[src/rtl/half_adder.sv]
// Registered multi-lane half adder with an any-carry flag and a saturating
// count of accepted samples. Each lane is independent; there is no cross-lane
// carry. Every output comes straight from a flop.
module half_adder #(
  parameter int unsigned WIDTH = 1,
  parameter int unsigned CNT_W = 16
) (
  input  logic             clk,
  input  logic             rst,
  input  logic             in_valid,
  input  logic [WIDTH-1:0] a,
  input  logic [WIDTH-1:0] b,
  output logic [WIDTH-1:0] c,
  output logic [WIDTH-1:0] d,
  output logic             out_valid,
  output logic             any_carry,
  output logic [CNT_W-1:0] sample_cnt
);

  localparam logic [CNT_W-1:0] CntMax = '1;

  logic [WIDTH-1:0] sum_q,   sum_d;
  logic [WIDTH-1:0] carry_q, carry_d;
  logic             any_q,   any_d;
  logic             valid_q, valid_d;
  logic [CNT_W-1:0] cnt_q,   cnt_d;

  // Next state: compute on accepted samples, otherwise hold. Operands are only
  // looked at when in_valid is high, so unknowns on idle cycles never reach a flop.
  always_comb begin
    sum_d   = sum_q;
    carry_d = carry_q;
    any_d   = any_q;
    cnt_d   = cnt_q;
    valid_d = in_valid;
    if (in_valid) begin
      sum_d   = a ^ b;
      carry_d = a & b;
      any_d   = |(a & b);
      // Counter sticks at all-ones rather than wrapping.
      cnt_d   = (cnt_q == CntMax) ? cnt_q : cnt_q + CNT_W'(1);
    end
  end

  // State registers; reset wins over an accepted sample on the same edge.
  always_ff @(posedge clk) begin
    if (rst) begin
      sum_q   <= '0;
      carry_q <= '0;
      any_q   <= 1'b0;
      valid_q <= 1'b0;
      cnt_q   <= '0;
    end else begin
      sum_q   <= sum_d;
      carry_q <= carry_d;
      any_q   <= any_d;
      valid_q <= valid_d;
      cnt_q   <= cnt_d;
    end
  end

  assign c          = sum_q;
  assign d          = carry_q;
  assign any_carry  = any_q;
  assign out_valid  = valid_q;
  assign sample_cnt = cnt_q;

endmodule

[config.mk]
export PLATFORM = asap7
export DESIGN_NAME = half_adder
export DESIGN_NICKNAME = d
export VERILOG_FILES = /design/src/rtl/half_adder.sv
export SDC_FILE = /design/constraint.sdc
export NUM_CORES = 1
export LEC_CHECK = 0
export BUFFER_PORTS_ARGS = -buffer_cell BUFx4_ASAP7_75t_R
export CAP_MARGIN = 20
export CORE_ASPECT_RATIO = 0.75
export CORE_MARGIN = 1
export CORE_UTILIZATION = 50
export CORNER = TC
export CTS_CLUSTER_SIZE = 16
export DETAILED_ROUTE_END_ITERATION = 16
export PLACE_DENSITY = 0.87
export SYNTH_ARGS = -nofsm -noshare
export SYNTH_HDL_FRONTEND = slang
export SYNTH_SLANG_ARGS = --single-unit
[constraint.sdc]
# times in ps, capacitances in fF
create_clock -name clk -period 300 [get_ports clk]
set_input_delay 90 -clock clk [delete_from_list [all_inputs] [get_ports clk]]
set_output_delay 90 -clock clk [all_outputs]
set_load 2 [all_outputs]
# ---- Yosys cells after proc, flatten, opt, wreduce, memory -nomap -nowiden
# Index checks and enable logic that the tools add are counted.
dict set report word_totals {
  register_bits 19
  input_bits 5
  out_inout_bits 20
}
dict set report classes {
  n_eq_ne 1
  bitwise_logic 3
  add_sub_neg 1
  n_reduce_logical 1
}
# operator n
set ops {}
lappend ops {{16-bit by 1-bit adder with 16-bit output (second input constant)} 1}
lappend ops {{16-bit == test (second input constant)} 1}
lappend ops {{2-bit AND reduction} 1}
lappend ops {{1-bit bitwise AND} 1}
lappend ops {{1-bit inverter} 1}
lappend ops {{1-bit bitwise XOR} 1}

# ---- Logic depth before layout (Yosys ltp)
# Gate-level depths: netlist (run 1).
dict set report depth {
  word_depth 3
  depth_mapped 5
}

# ---- Worst setup path after synthesis (run 1)
# Ideal clock, no wire load.
dict set report synth_timing {
  path_type {reg-to-reg}
  startpoint {register cnt_q[1], in the netlist sample_cnt[1]}
  endpoint {register cnt_q[7], in the netlist sample_cnt[7]}
  setup_time_ps 21.4
  t_arrival_ps 229.3
  n_path_buf 1
  path_stages_with_launch 6
  path_slack_ps 49.3
  required_time_ps 278.6
  synth_period_minus_slack_ps 250.7
  path_cell_list {DFFHQNx1 > OR4x1 > BUFx4f > OR4x1 > OR3x1 > AOI221x1}
}
dict set report synth_via {
  elab_chain_len 3
  word_cells_on_any_way 4
}
# item line_no
set synth_rtl {}
lappend synth_rtl {{start: declaration} 26} ;# logic [CNT_W-1:0] cnt_q, cnt_d;
lappend synth_rtl {{start signal: assignment} 58} ;# cnt_q <= cnt_d;
lappend synth_rtl {{parallel branches: the longest is 3 deep, another holds 16-bit by 1-bit adder with 16-bit output} -}
# Parallel ways; which one is timed is not known.
# A chain may end at the register's enable or synchronous reset.

# ---- Worst setup path after layout (run 1)
dict set report layout_timing {
  startpoint {register cnt_q[6], in the netlist sample_cnt[6]}
  endpoint {register cnt_q[14], in the netlist sample_cnt[14]}
}
# The elaborated chain is that of the path after synthesis.

==> results.md, run 1 <==
Cells and area:
- For this run, the share of the core covered by cells in the final layout is 66.9%.
- The final cell count without fillers is 171.
- Cells with a size suffix above 1 make up 34.5% of the layout.
- Once layout is done, the placed cells without fillers occupy 17.8 µm².
- The area taken by multi-input logic gates is 7.22 µm².
- 0 antenna diodes ended up in the layout.
- The final-layout fill cell count is 155.
- Registers take 5.54 µm².
- Compared with the post-synthesis result, the final layout area differs by 23.6%.
- In the final design database the tool counted 145 nets.

Clocking:
- The total setup buffers inserted after CTS is 0.
- The later-pin clock latency in the skew report is 47 ps.
- The clock-pin slew of the registers on the worst-case setup and hold paths is 35 ps.
- TritonCTS built the clock tree.
- The tree is rooted in a BUFx2.
- The post-CTS resize count is 0.
- The post-cts hold buffer count is 0.
- The clock buffer count from CTS is 3.
- The number of buffers on the longest clock path is 2.
- The total number of clock tree sinks is 19.
- In this run the number of H-tree levels came out at 1.

Floorplan:
- The die width is 8.20 µm.
- The floorplan step defined a die boundary enclosing 54.5 µm².
- The site row count is 16.
- The core region area is 26.6 µm².
- The die span in y is 6.65 µm.
- The number of I/O pins is 25.
- For this configuration, the core starts out at a cell density of 54.2%.

Timing:
- In this run the tightest slew margin relative to its limit is 73.0%.
- The summed negative setup slack over all endpoints is 0 ps.
- The final number of max-transition violations was 0.
- The clock period minus final worst setup slack is 261 ps.
- The fmax is 3.83 GHz.
- The hold violation total from the final report is 0.
- The final number of setup-violating endpoints is 0.
- Across all hold checks on the routed design, the worst slack comes to 56.7 ps.
- The actual slew at the worst max-slew pin is 86.3 ps.
- The part of the cycle the worst path needs is 87.0%.
- Setup repair after global routing left no endpoint under its margin.
- The clock tree skew after final layout is 4.29 ps.

Place:
- The global placer's final weighted congestion is 0.475.
- Summing all placed instances gives a cell area of 17.4 µm².
- The detailed placement HPWL is 207 µm.
- The number of input and output port buffers inserted is 24.
- The cell total after placement is 167.

Yosys:
- The synthesized instance count is 114.
- Averaged over all synthesized cells, the footprint is 0.126 µm².
- Counting every net in the synthesized netlist gives 119.
- The register area share after synthesis is 38.5%.
- The number of different library cells used by synthesis comes to 27.
- The predominant post-synthesis flop cell is DFFHQNx1.
- For this run, asynchronously set or reset flops after synthesis account for 0%.
- The count of state elements after synthesis is 19.
- For this run, the number of Yosys warnings is 1.
- The biggest area contributor in the post-synthesis netlist is DFFHQNx1.
- In the post-synthesis netlist, the biggest area contributors are DFFHQNx1 (38%), INVx1 (6.4%), OR4x1 (4.3%).
- The top cell type by area accounts for 38.5% of the synthesized area.
- The commonest cells after synthesis are INVx1 (21), DFFHQNx1 (19).
- The post-synthesis cell area is 14.4 µm².
- In the post-synthesis netlist, the cell with the most instances is INVx1.

Critical path:
- In this run the critical register-to-register path is captured at sample_cnt[14].
- The beginning of the worst register-to-register path is sample_cnt[6].
- The category of the worst setup path capture point is a flop.
- STA puts the critical path data arrival time at 308 ps.
- The master of the slowest instance on the critical path is DFFHQNx1.
- For flop-to-flop paths, the worst setup slack is 39 ps.
- The type of element launching the critical path is a flop.
- The worst register-to-register path has a depth of 4.
- The critical path's largest stage delay is 76 ps.
- Traced cell by cell, the critical path runs through OR4x2, OR5x1, OR3x1, AO21x2.
- The critical path starts at sample_cnt[6].
- The largest driver fanout on the critical path is 6.
- The worst setup path is of the reg -> reg kind.
- At the worst endpoint, the required time is 347 ps.

Global route:
- Summed over all layers, the global routing overflow is 0.
- The first-pass GRT wire length is 434 µm.
- The via count of the first global-routing pass came to 1025.
- Entering global routing, the biggest net connects 14 pins.
- The combined global-route utilization of all metal layers is 6.22%.

Power and ir drop:
- The leakage dissipation is 0.0174 µW.
- Power spread over the standard cell area amounts to 7730 nW/µm².
- IR analysis of the VDD net gives a maximum drop of 1990 µV.

Route:
- The wire length on M4 is 32 µm.
- The M2 wire length is 99 µm.
- The detail route stage leaves a number of antenna-violating nets equal to 0.
- The via-per-instance ratio is 6.42.
- Wires add up to 260 µm.
- The initial detailed-routing violation count is 12.
- The number of remaining DRC errors is 0.
- For this run, the detailed router's first-pass iteration total came to 2.
- Dividing the detail-routed wire length by the instance count gives 1.52 µm.
- The total number of vias is 1098.
- Detailed routing placed a total of 117 µm of wire on M3.

Min path:
- For hold timing, the worst endpoint is sample_cnt[15].
- Counting instances, the worst hold path has a depth of 1.
- The min-delay analysis places its worst path in the category reg -> reg.
- The startpoint of the lowest-slack hold path is sample_cnt[15].

Job:
- The max-capacitance violation count is 0.

Status:
- The run finished with clean final reports.
-- report_power, final --
group / switching (µW) / total, µW / internal, µW
clock network: 23.9 / 48.1 / 24.3
registers: 0.752 / 76.5 / 75.7
logic: 6.50 / 12.9 / 6.43
total: 31.1 / 138 / 106
-- stage by stage --
| stage | setup slack (ps) | power, µW |
|---|---|---|
| 2_1_floorplan | 49.3 | 88.8 |
| 3_3_place_gp | 40.1 | 92.7 |
| 3_5_place_dp | 35.1 | 92.8 |
| 4_1_cts | 40.1 | 138 |
| 5_1_grt | 33.7 | 141 |
| 6_report | 39.0 | 138 |
-- worst max-delay path, delay by kind of cell (launching register included) --
family | cells | cell delay [ps]
flops | 1 | 76
compound gates | 1 | 26
simple gates | 3 | 159
-- state kept, by name, summed over array words and instances (netlist names) --
signal	count
c	1
any_carry	1
out_valid	1
sample_cnt	16
-- area by class of cell --
type,count,share of cell area [%]
multi-input combinational,67,40.5
sequential,19,31.1
timing repair buffer,27,15.2
inverter,22,5.49
tap,32,5.24
clock buffer,4,2.38
-- cells in the final DEF, fill, tap and decap left out --
master	synthesis	routed
AOI21x1	3	3
AOI221x1	1	1
AND4x1	2	2
INVx1	21	21
NOR2x1	6	6
OR4x2	2	2
INVx2	1	1
OR2x2	1	1
OA211x2	4	4
AND5x1	3	3
OR5x1	2	2
NAND2x1	4	4
BUFx3	0	3
BUFx10	0	1
BUFx2	2	3
OR4x1	6	6
AO21x1	6	6
AND2x2	3	3
BUFx4	0	24
AND3x1	6	6
AO21x2	1	1
OA21x2	4	4
DFFHQNx1	19	19
OAI21x1	3	3
NOR3x1	3	3
OR3x1	3	3
AOI211x1	3	3
XNOR2x2	1	1
-- metal layers --
layer | GRT usage [%] | share of wire (%) | vias up
M1 | - | - | 444
M2 | 13.6 | 38 | 555
M3 | 12.1 | 45 | 83
M4 | 3.09 | 12 | 16
M5 | 1.67 | 3.8 | 0
M6 | 0 | 0 | 0
M7 | 0 | 0 | -
-- cells by family after synthesis --
kind of cell              synth area share (%)
AOI/OAI and AO/OA                         20.3
xor gates and xnor gates                  1.11
DFF                                       38.5
buffers and inverters                     11.4
and+or+nand+nor                           28.6
-- how the worst max path moves through the flow --
stage | cells after the start | slack (ps) | end
5_1_grt | 3 | 34 | sample_cnt[13]
3_3_place_gp | 5 | 40 | sample_cnt[7]
6_report | 4 | 39 | sample_cnt[14]
4_1_cts | 3 | 40 | sample_cnt[13]
2_1_floorplan | 5 | 49 | sample_cnt[7]
3_5_place_dp | 5 | 35 | sample_cnt[7]
Note: power is estimated with default switching activity, not from simulation.
==> run 2: changes to the inputs <==
--- a/config.mk
+++ b/config.mk
@@ -5,15 +5,16 @@
 export SDC_FILE = /design/constraint.sdc
 export NUM_CORES = 1
 export LEC_CHECK = 0
+export ABC_AREA = 1
 export BUFFER_PORTS_ARGS = -buffer_cell BUFx4_ASAP7_75t_R
 export CAP_MARGIN = 20
 export CORE_ASPECT_RATIO = 0.75
 export CORE_MARGIN = 1
-export CORE_UTILIZATION = 50
+export CORE_UTILIZATION = 56
 export CORNER = TC
 export CTS_CLUSTER_SIZE = 16
 export DETAILED_ROUTE_END_ITERATION = 16
-export PLACE_DENSITY = 0.87
+export PLACE_DENSITY = 0.93
 export SYNTH_ARGS = -nofsm -noshare
 export SYNTH_HDL_FRONTEND = slang
 export SYNTH_SLANG_ARGS = --single-unit
==> run 2 against run 1 <==
Clock skew up 0.11 ps. Area after synthesis up 30%. Critical path depth down 2. Count of clock-buffer cells in the layout unchanged. Final cell count up 27%. Synthesized cell count up 38%. Hold slack better by 5.3 ps. First-iteration DRC count up 17%. Register-to-register slack better by 7 ps. Sequential share of layout area down 6.0 points. Die area up 11%. Wire length up 26%. Critical path type is now reg -> out. Highest routed layer unchanged.
==> results.md, run 2 <==
Cells and area:
- Relative to the synthesized area, the layout overhead comes to 18.0%.
- The total inserted antenna cells is 0.
- The most frequent standard cell in the layout excluding fill and tap cells is NOR2x1.
- The post-route netlist has 34.6% of its cells at a drive strength greater than 1.
- In the layout the commonest cells are NOR2x1 (26), INVx1 (25), BUFx4 (24).
- The register with the most flip-flops in the layout has 16 of them.
- After the last flow step, the layout net total stands at 188.

Min path:
- The cell count of the worst hold path is 1.
- The kind of path behind the tightest hold check is reg -> reg.
- The startpoint of the lowest-slack hold path is sample_cnt[9].

Critical path:
- Along the worst path, the maximum fanout reaches 6.
- STA classifies the critical path endpoint as a primary output.
- The category of cells accounting for the largest share of critical-path delay is flip-flops.
- The worst setup path is of the reg -> out kind.
- The depth of the most critical reg-to-reg path is 6.
- The critical path runs through a total of 2 cells.
- The largest individual stage delay along the critical path comes from the cell DFFHQNx1.
- The sum of buffers and inverters on the critical path is 2.
- The endpoint arrival time on the critical path is 192 ps.
- For flop-to-flop paths, the worst setup slack is 46 ps.
- The launching instance or port of the critical path is sample_cnt[11].
- The critical path's largest stage delay is 85 ps.
- For the worst setup path, the data required time is 210 ps.
- Walking the worst path, the cells encountered are INVx1, BUFx4.
- The type of element launching the critical path is a flop.
- The startpoint identified for the worst register-to-register timing path is sample_cnt[9].

Route:
- After detailed routing, the M3 layer carries 163 µm of wire.
- Detailed routing inserted a total of 1271 vias.
- The via-per-instance ratio is 5.83.
- The number of nets with antenna violations after routing is 0.
- The number of remaining DRC errors is 0.
- The total iterations of the first detailed-routing run is 2.
- After detailed routing, the average wire length per cell comes to 1.50 µm.
- The wire length on M4 is 34 µm.
- For this block, wires on M2 add up to 120 µm.
- Summed over all layers, the routed wires come to 327 µm.
- The initial detailed-routing violation count is 14.

Floorplan:
- The area of the die is 60.7 µm².
- The site row count is 18.
- The core region is 32.3 µm².
- The floorplan step set the die height to 7.00 µm.
- The number of I/O pins is 25.
- Once the floorplan was initialized, standard cells occupied 57.9% of the core.
- In this run the horizontal extent of the chip is 8.67 µm.

Clocking:
- The total setup buffers inserted after CTS is 0.
- Buffers inserted to repair hold after CTS numbered 0.
- TritonCTS built the clock tree.
- Clock tree synthesis inserted a total of 3 buffers.
- The post-CTS resize count is 0.
- In this run the deepest clock path goes through 2 buffers.
- After clock tree synthesis, the clock-pin slew on the worst setup and hold paths is 33 ps.
- The master cell of the clock root buffer is BUFx2.
- The later-pin clock latency in the skew report is 47 ps.
- Counting every sink on the clock net gives 19.
- The number of H-tree levels is 1.

Timing:
- At the pin with the least slew margin, the transition time is 79.7 ps.
- Setup repair after global routing left no endpoint under its margin.
- The part of the cycle the worst path needs is 94.1%.
- The worst slew margin relative to its limit is 75.1%.
- The fmax is 3.54 GHz.
- The worst slack on hold paths is 62.0 ps.
- On the final layout, the worst clock skew is 4.40 ps.
- The final number of max-transition violations was 0.
- The final number of setup-violating endpoints is 0.
- The summed negative setup slack over all endpoints is 0 ps.
- The clock period minus final worst setup slack is 282 ps.
- The hold violation total from the final report is 0.

Yosys:
- Ranked by total cell area, the synthesized netlist is headed by DFFHQNx1 (30%), NOR2x1 (12%), NAND2x1 (7.0%).
- The number of different library cells used by synthesis comes to 25.
- Sequential elements use 29.7% of the synthesized area.
- The synthesized instance count is 157.
- The net count after synthesis is 162.
- The number of warnings reported in the yosys synthesis log is 1.
- The post-synthesis cell area is 18.7 µm².
- The most frequently used cell type in the post-synthesis netlist is NOR2x1.
- The average cell area after synthesis is 0.119 µm².
- The cell type with the largest total area after synthesis is DFFHQNx1.
- In the synthesized netlist, the cells that appear most often are NOR2x1 (26), INVx1 (25), DFFHQNx1 (19).
- The predominant post-synthesis flop cell is DFFHQNx1.
- The count of state elements after synthesis is 19.
- After synthesis, the largest area contributor takes up 29.7% of total cell area.
- The async set-reset flop share out of synthesis is 0%.

Place:
- Detailed placement ended at an HPWL of 274 µm.
- The number of input and output port buffers inserted is 24.
- The global placer's final weighted congestion is 0.500.

Job:
- Across the run, the number of max-cap violations was 0.

Global route:
- The largest net degree at the start of global routing is 11.
- After global routing the overflow that remains totals 0.
- The via count of the first global-routing pass was 1277.
- The combined global-route utilization of all metal layers is 7.08%.
- The first global-routing pass estimated 553 µm of wire.

Power and ir drop:
- The worst-case IR drop observed on VDD is 1670 µV.
- The leakage dissipation is 0.0199 µW.
- Power spread over the standard cell area amounts to 5900 nW/µm².

Status:
- The flow ran to the end, and the final reports show no timing, DRC or antenna violations.
[run 2: cell types whose count changed in the layout (fill, tap and decap cells not counted), moves of 5 or more]
cell	previous run	this run
OAI21x1	3	9
NAND2x2	0	5
NOR2x2	0	8
OR4x1	6	1
NAND2x1	4	15
AOI21x1	3	11
NOR2x1	6	26
[run 2: layer usage]
metal  up-vias  part of all wire, %  track usage (%)
M2         655                   37             13.8
M7           -                    0                0
M3          67                   50             14.9
M4          16                   10             3.61
M5           0                  3.1             2.08
M6           0                    0                0
M1         533                    -                -
[run 2: where the power goes]
group | internal (µW) | switching (µW) | leakage [µW]
clock network | 13.6 | 22.9 | 0.000273
logic | 7.76 | 8.78 | 0.0155
registers | 75.9 | 1.09 | 0.00419
[run 2: metrics by stage]
stage / cells / area, µm² / setup slack [ps] / power, µW / utilization, %
final: 218 / 22.0 / 17.6 / 130 / 68.3
after global routing: 218 / 22.0 / 10.7 / 133 / 68.3
after CTS: 218 / 22.0 / 17.1 / 131 / 68.3
after floorplan: 157 / 18.7 / 61.3 / 91.9 / -
after detailed placement: 214 / 21.8 / 45.7 / 96.9 / 67.4
after global placement: 214 / 21.8 / 46.8 / 96.5 / 67.4
[run 2: logic make-up (layout without fill, tap and decap cells)]
family | after synthesis | after routing | share of synthesized area (%)
compound gates | 36 | 36 | 21.3
xor+xnor | 1 | 1 | 0.859
flops | 19 | 19 | 29.7
buf+inv | 34 | 59 | 10.6
simple gates | 67 | 67 | 37.5
[run 2: final cells by class]
cell class	instances	area, µm²
fill	171	10.2
sequential	19	5.54
clock buffer	4	0.292
multi-input combinational	104	11.2
timing repair buffer	28	2.80
inverter	27	1.21
tap	36	1.05
[run 2: final timing paths]
kind	end
min	sample_cnt[9]
max	sample_cnt[11]
max reg2reg	sample_cnt[11]
min reg2reg	sample_cnt[9]
[run 2: worst reg2reg max path, stage by stage, from the launching register on]
cell and delay, ps:
DFFHQNx1 73, NOR2x1 32, NAND2x2 27, NOR2x2 24, AOI21x1 45, OAI21x1 24, AOI21x1 15
==> run 3: changes to the inputs <==
==> config.mk (replaced) <==
export PLATFORM = asap7
export DESIGN_NAME = half_adder
export DESIGN_NICKNAME = d
export VERILOG_FILES = /design/src/rtl/half_adder.sv
export SDC_FILE = /design/constraint.sdc
export NUM_CORES = 1
export LEC_CHECK = 0
export ABC_AREA = 1
export CAP_MARGIN = 20
export CORE_ASPECT_RATIO = 0.75
export CORE_MARGIN = 1
export CORE_UTILIZATION = 62
export CORNER = TC
export CTS_CLUSTER_SIZE = 16
export DETAILED_ROUTE_END_ITERATION = 16
export DONT_BUFFER_PORTS = 1
export PLACE_DENSITY = 0.92
export SYNTH_ARGS = -nofsm -noshare
export SYNTH_HDL_FRONTEND = slang
export SYNTH_SLANG_ARGS = --single-unit
==> run 3 against run 2 <==
Count of clock-buffer cells in the layout is the same. Sequential power is essentially flat. Largest cell class unchanged. Design area shrank 13%.
==> results.md, run 3 (synthesis gave the netlist of run 2 again) <==
Floorplan:
- For this configuration, the core starts out at a cell density of 65.0%.
- The die span in y is 6.75 µm.
- In this run the count of I/O pins placed on the die edge is 25.
- The floorplan step defined a die boundary enclosing 56.3 µm².
- The site row count is 17.
- The die width is 8.34 µm.
- The core region area is 28.8 µm².

Route:
- Dividing the detail-routed wire length by the instance count gives 1.52 µm.
- The detail route stage leaves a number of antenna-violating nets equal to 0.
- The first TritonRoute pass finished after 2 iterations.
- The total number of vias is 1196.
- For this block, wires on M2 add up to 109 µm.
- Detailed routing placed a total of 27 µm of wire on M4.
- The number of remaining DRC errors is 0.
- For this block, the initial DRC count from the detailed router was 11.
- Detailed routing placed a total of 135 µm of wire on M3.
- The total wire length after detailed routing is 287 µm.
- The via-per-instance ratio is 6.33.

Clocking:
- The post-cts hold buffer count is 0.
- The later-pin clock latency in the skew report is 47 ps.
- The clock-pin slew of the registers on the worst-case setup and hold paths is 33 ps.
- Post-CTS repair changed the size of 0 cells.
- The cell sitting at the root of the clock tree is a BUFx2.
- For this design, the sink count on the clock tree is 19.
- The clock tree from TritonCTS is done.
- The clock passes through at most 2 buffers.
- Counting the buffers created by CTS gives 3.
- CTS built an H-tree with a depth of 1.
- The total setup buffers inserted after CTS is 0.

Timing:
- The clock tree skew after final layout is 3.85 ps.
- Setup repair after global routing left no endpoint under its margin.
- The summed negative setup slack over all endpoints is 0 ps.
- The hold violation total from the final report is 0.
- The final number of max-transition violations is 0.
- The fmax is 3.88 GHz.
- Across all hold checks on the routed design, the worst slack comes to 29.1 ps.
- The worst slew margin relative to its limit is 56.6%.
- The part of the cycle the worst path needs is 85.9%.
- The actual slew at the worst max-slew pin is 139 ps.
- Subtracting the final worst setup slack from the clock period gives 258 ps.
- The final number of setup-violating endpoints is 0.

Critical path:
- STA puts the critical path data arrival time at 168 ps.
- The largest driver fanout on the critical path is 6.
- The critical path's largest stage delay is 84 ps.
- The sum of buffers and inverters on the critical path is 1.
- The category of the worst setup path capture point is a primary output.
- The cell family contributing the most delay on the critical path is flip-flops.
- The class of the most critical setup path is reg -> out.
- Traced cell by cell, the critical path runs through INVx1.
- The master of the slowest instance on the critical path is DFFHQNx1.
- The worst setup path is launched from a flop.
- The data required time of the critical path is 210 ps.

Min path:
- The kind of path behind the tightest hold check is in -> reg.

Cells and area:
- The finished cells cover 19.3 µm².
- The area growth from synthesis to layout is 3.20%.
- In the layout the commonest cells are NOR2x1 (26), INVx1 (25), DFFHQNx1 (19).
- The number of flip-flops under the largest register name is 16.
- The share of post-route cells with drive strength above 1 is 23.2%.
- The total inserted antenna cells is 0.
- The most frequent standard cell in the layout excluding fill and tap cells is NOR2x1.
- The net count of the finished layout is 161.
- For this run, the share of the core covered by cells in the final layout is 67.0%.

Place:
- Input and output buffers added on the ports amount to 0.
- The detailed placement HPWL is 234 µm.
- The global placer's final weighted congestion is 0.468.
- After detailed placement, the total cell area comes to 19.0 µm².

Status:
- The run finished with clean final reports.

Global route:
- The via count of the first global-routing pass came to 1187.
- Entering global routing, the biggest net connects 13 pins.
- The final global-route overflow total is 0.
- The combined global-route utilization of all metal layers is 6.96%.
- The first-pass GRT wire length is 487 µm.

Job:
- The max-capacitance violation count is 0.

Power and ir drop:
- Dividing total power by cell area gives a power density of 6450 nW/µm².
- The worst IR drop on VDD is 2120 µV.
- The leakage dissipation is 0.0149 µW.
-- run 3: changes by cell type in the layout (fill, tap and decap cells not counted) --
cell | before | now
BUFx4 | 24 | 0
BUFx3 | 4 | 1
-- run 3: layer usage --
metal / part of all wire [%] / track usage, % / vias to the layer above
M1: - / - / 479
M2: 38 / 14.6 / 633
M3: 47 / 14.3 / 67
M4: 9.4 / 3.44 / 17
M5: 5.6 / 1.57 / 0
M6: 0 / 0 / 0
M7: 0 / 0 / -
-- run 3: cell type report --
cell class | instances | area [µm²]
multi-input combinational | 104 | 11.2
fill | 153 | 9.48
sequential | 19 | 5.54
inverter | 27 | 1.21
tap | 34 | 0.991
clock buffer | 4 | 0.292
timing repair buffer | 1 | 0.0875
-- run 3: path summary, 6_finish.rpt --
check                           cells past startpoint           start             end  slack [ps]
worst min register to register                      1   sample_cnt[9]   sample_cnt[9]          63
worst max register to register                      6  sample_cnt[12]  sample_cnt[14]          46
worst min-delay path                                1             rst  sample_cnt[11]          29
worst max-delay path                                1  sample_cnt[11]  sample_cnt[11]          42
-- run 3: stage by stage --
step / worst slack, ps / instances / power [µW]
after detailed placement: 45.6 / 185 / 90.7
final: 42.2 / 189 / 124
after global routing: 36.1 / 189 / 128
after global placement: 54.2 / 185 / 90.5
after floorplan: 61.3 / 157 / 91.9
after CTS: 41.4 / 189 / 125
-- run 3: report_power, final --
part / internal [µW] / leakage [µW] / switching, µW
clock: 13.6 / 0.000273 / 23.4
sequential: 75.8 / 0.00419 / 1.08
combinational: 3.92 / 0.0104 / 6.48
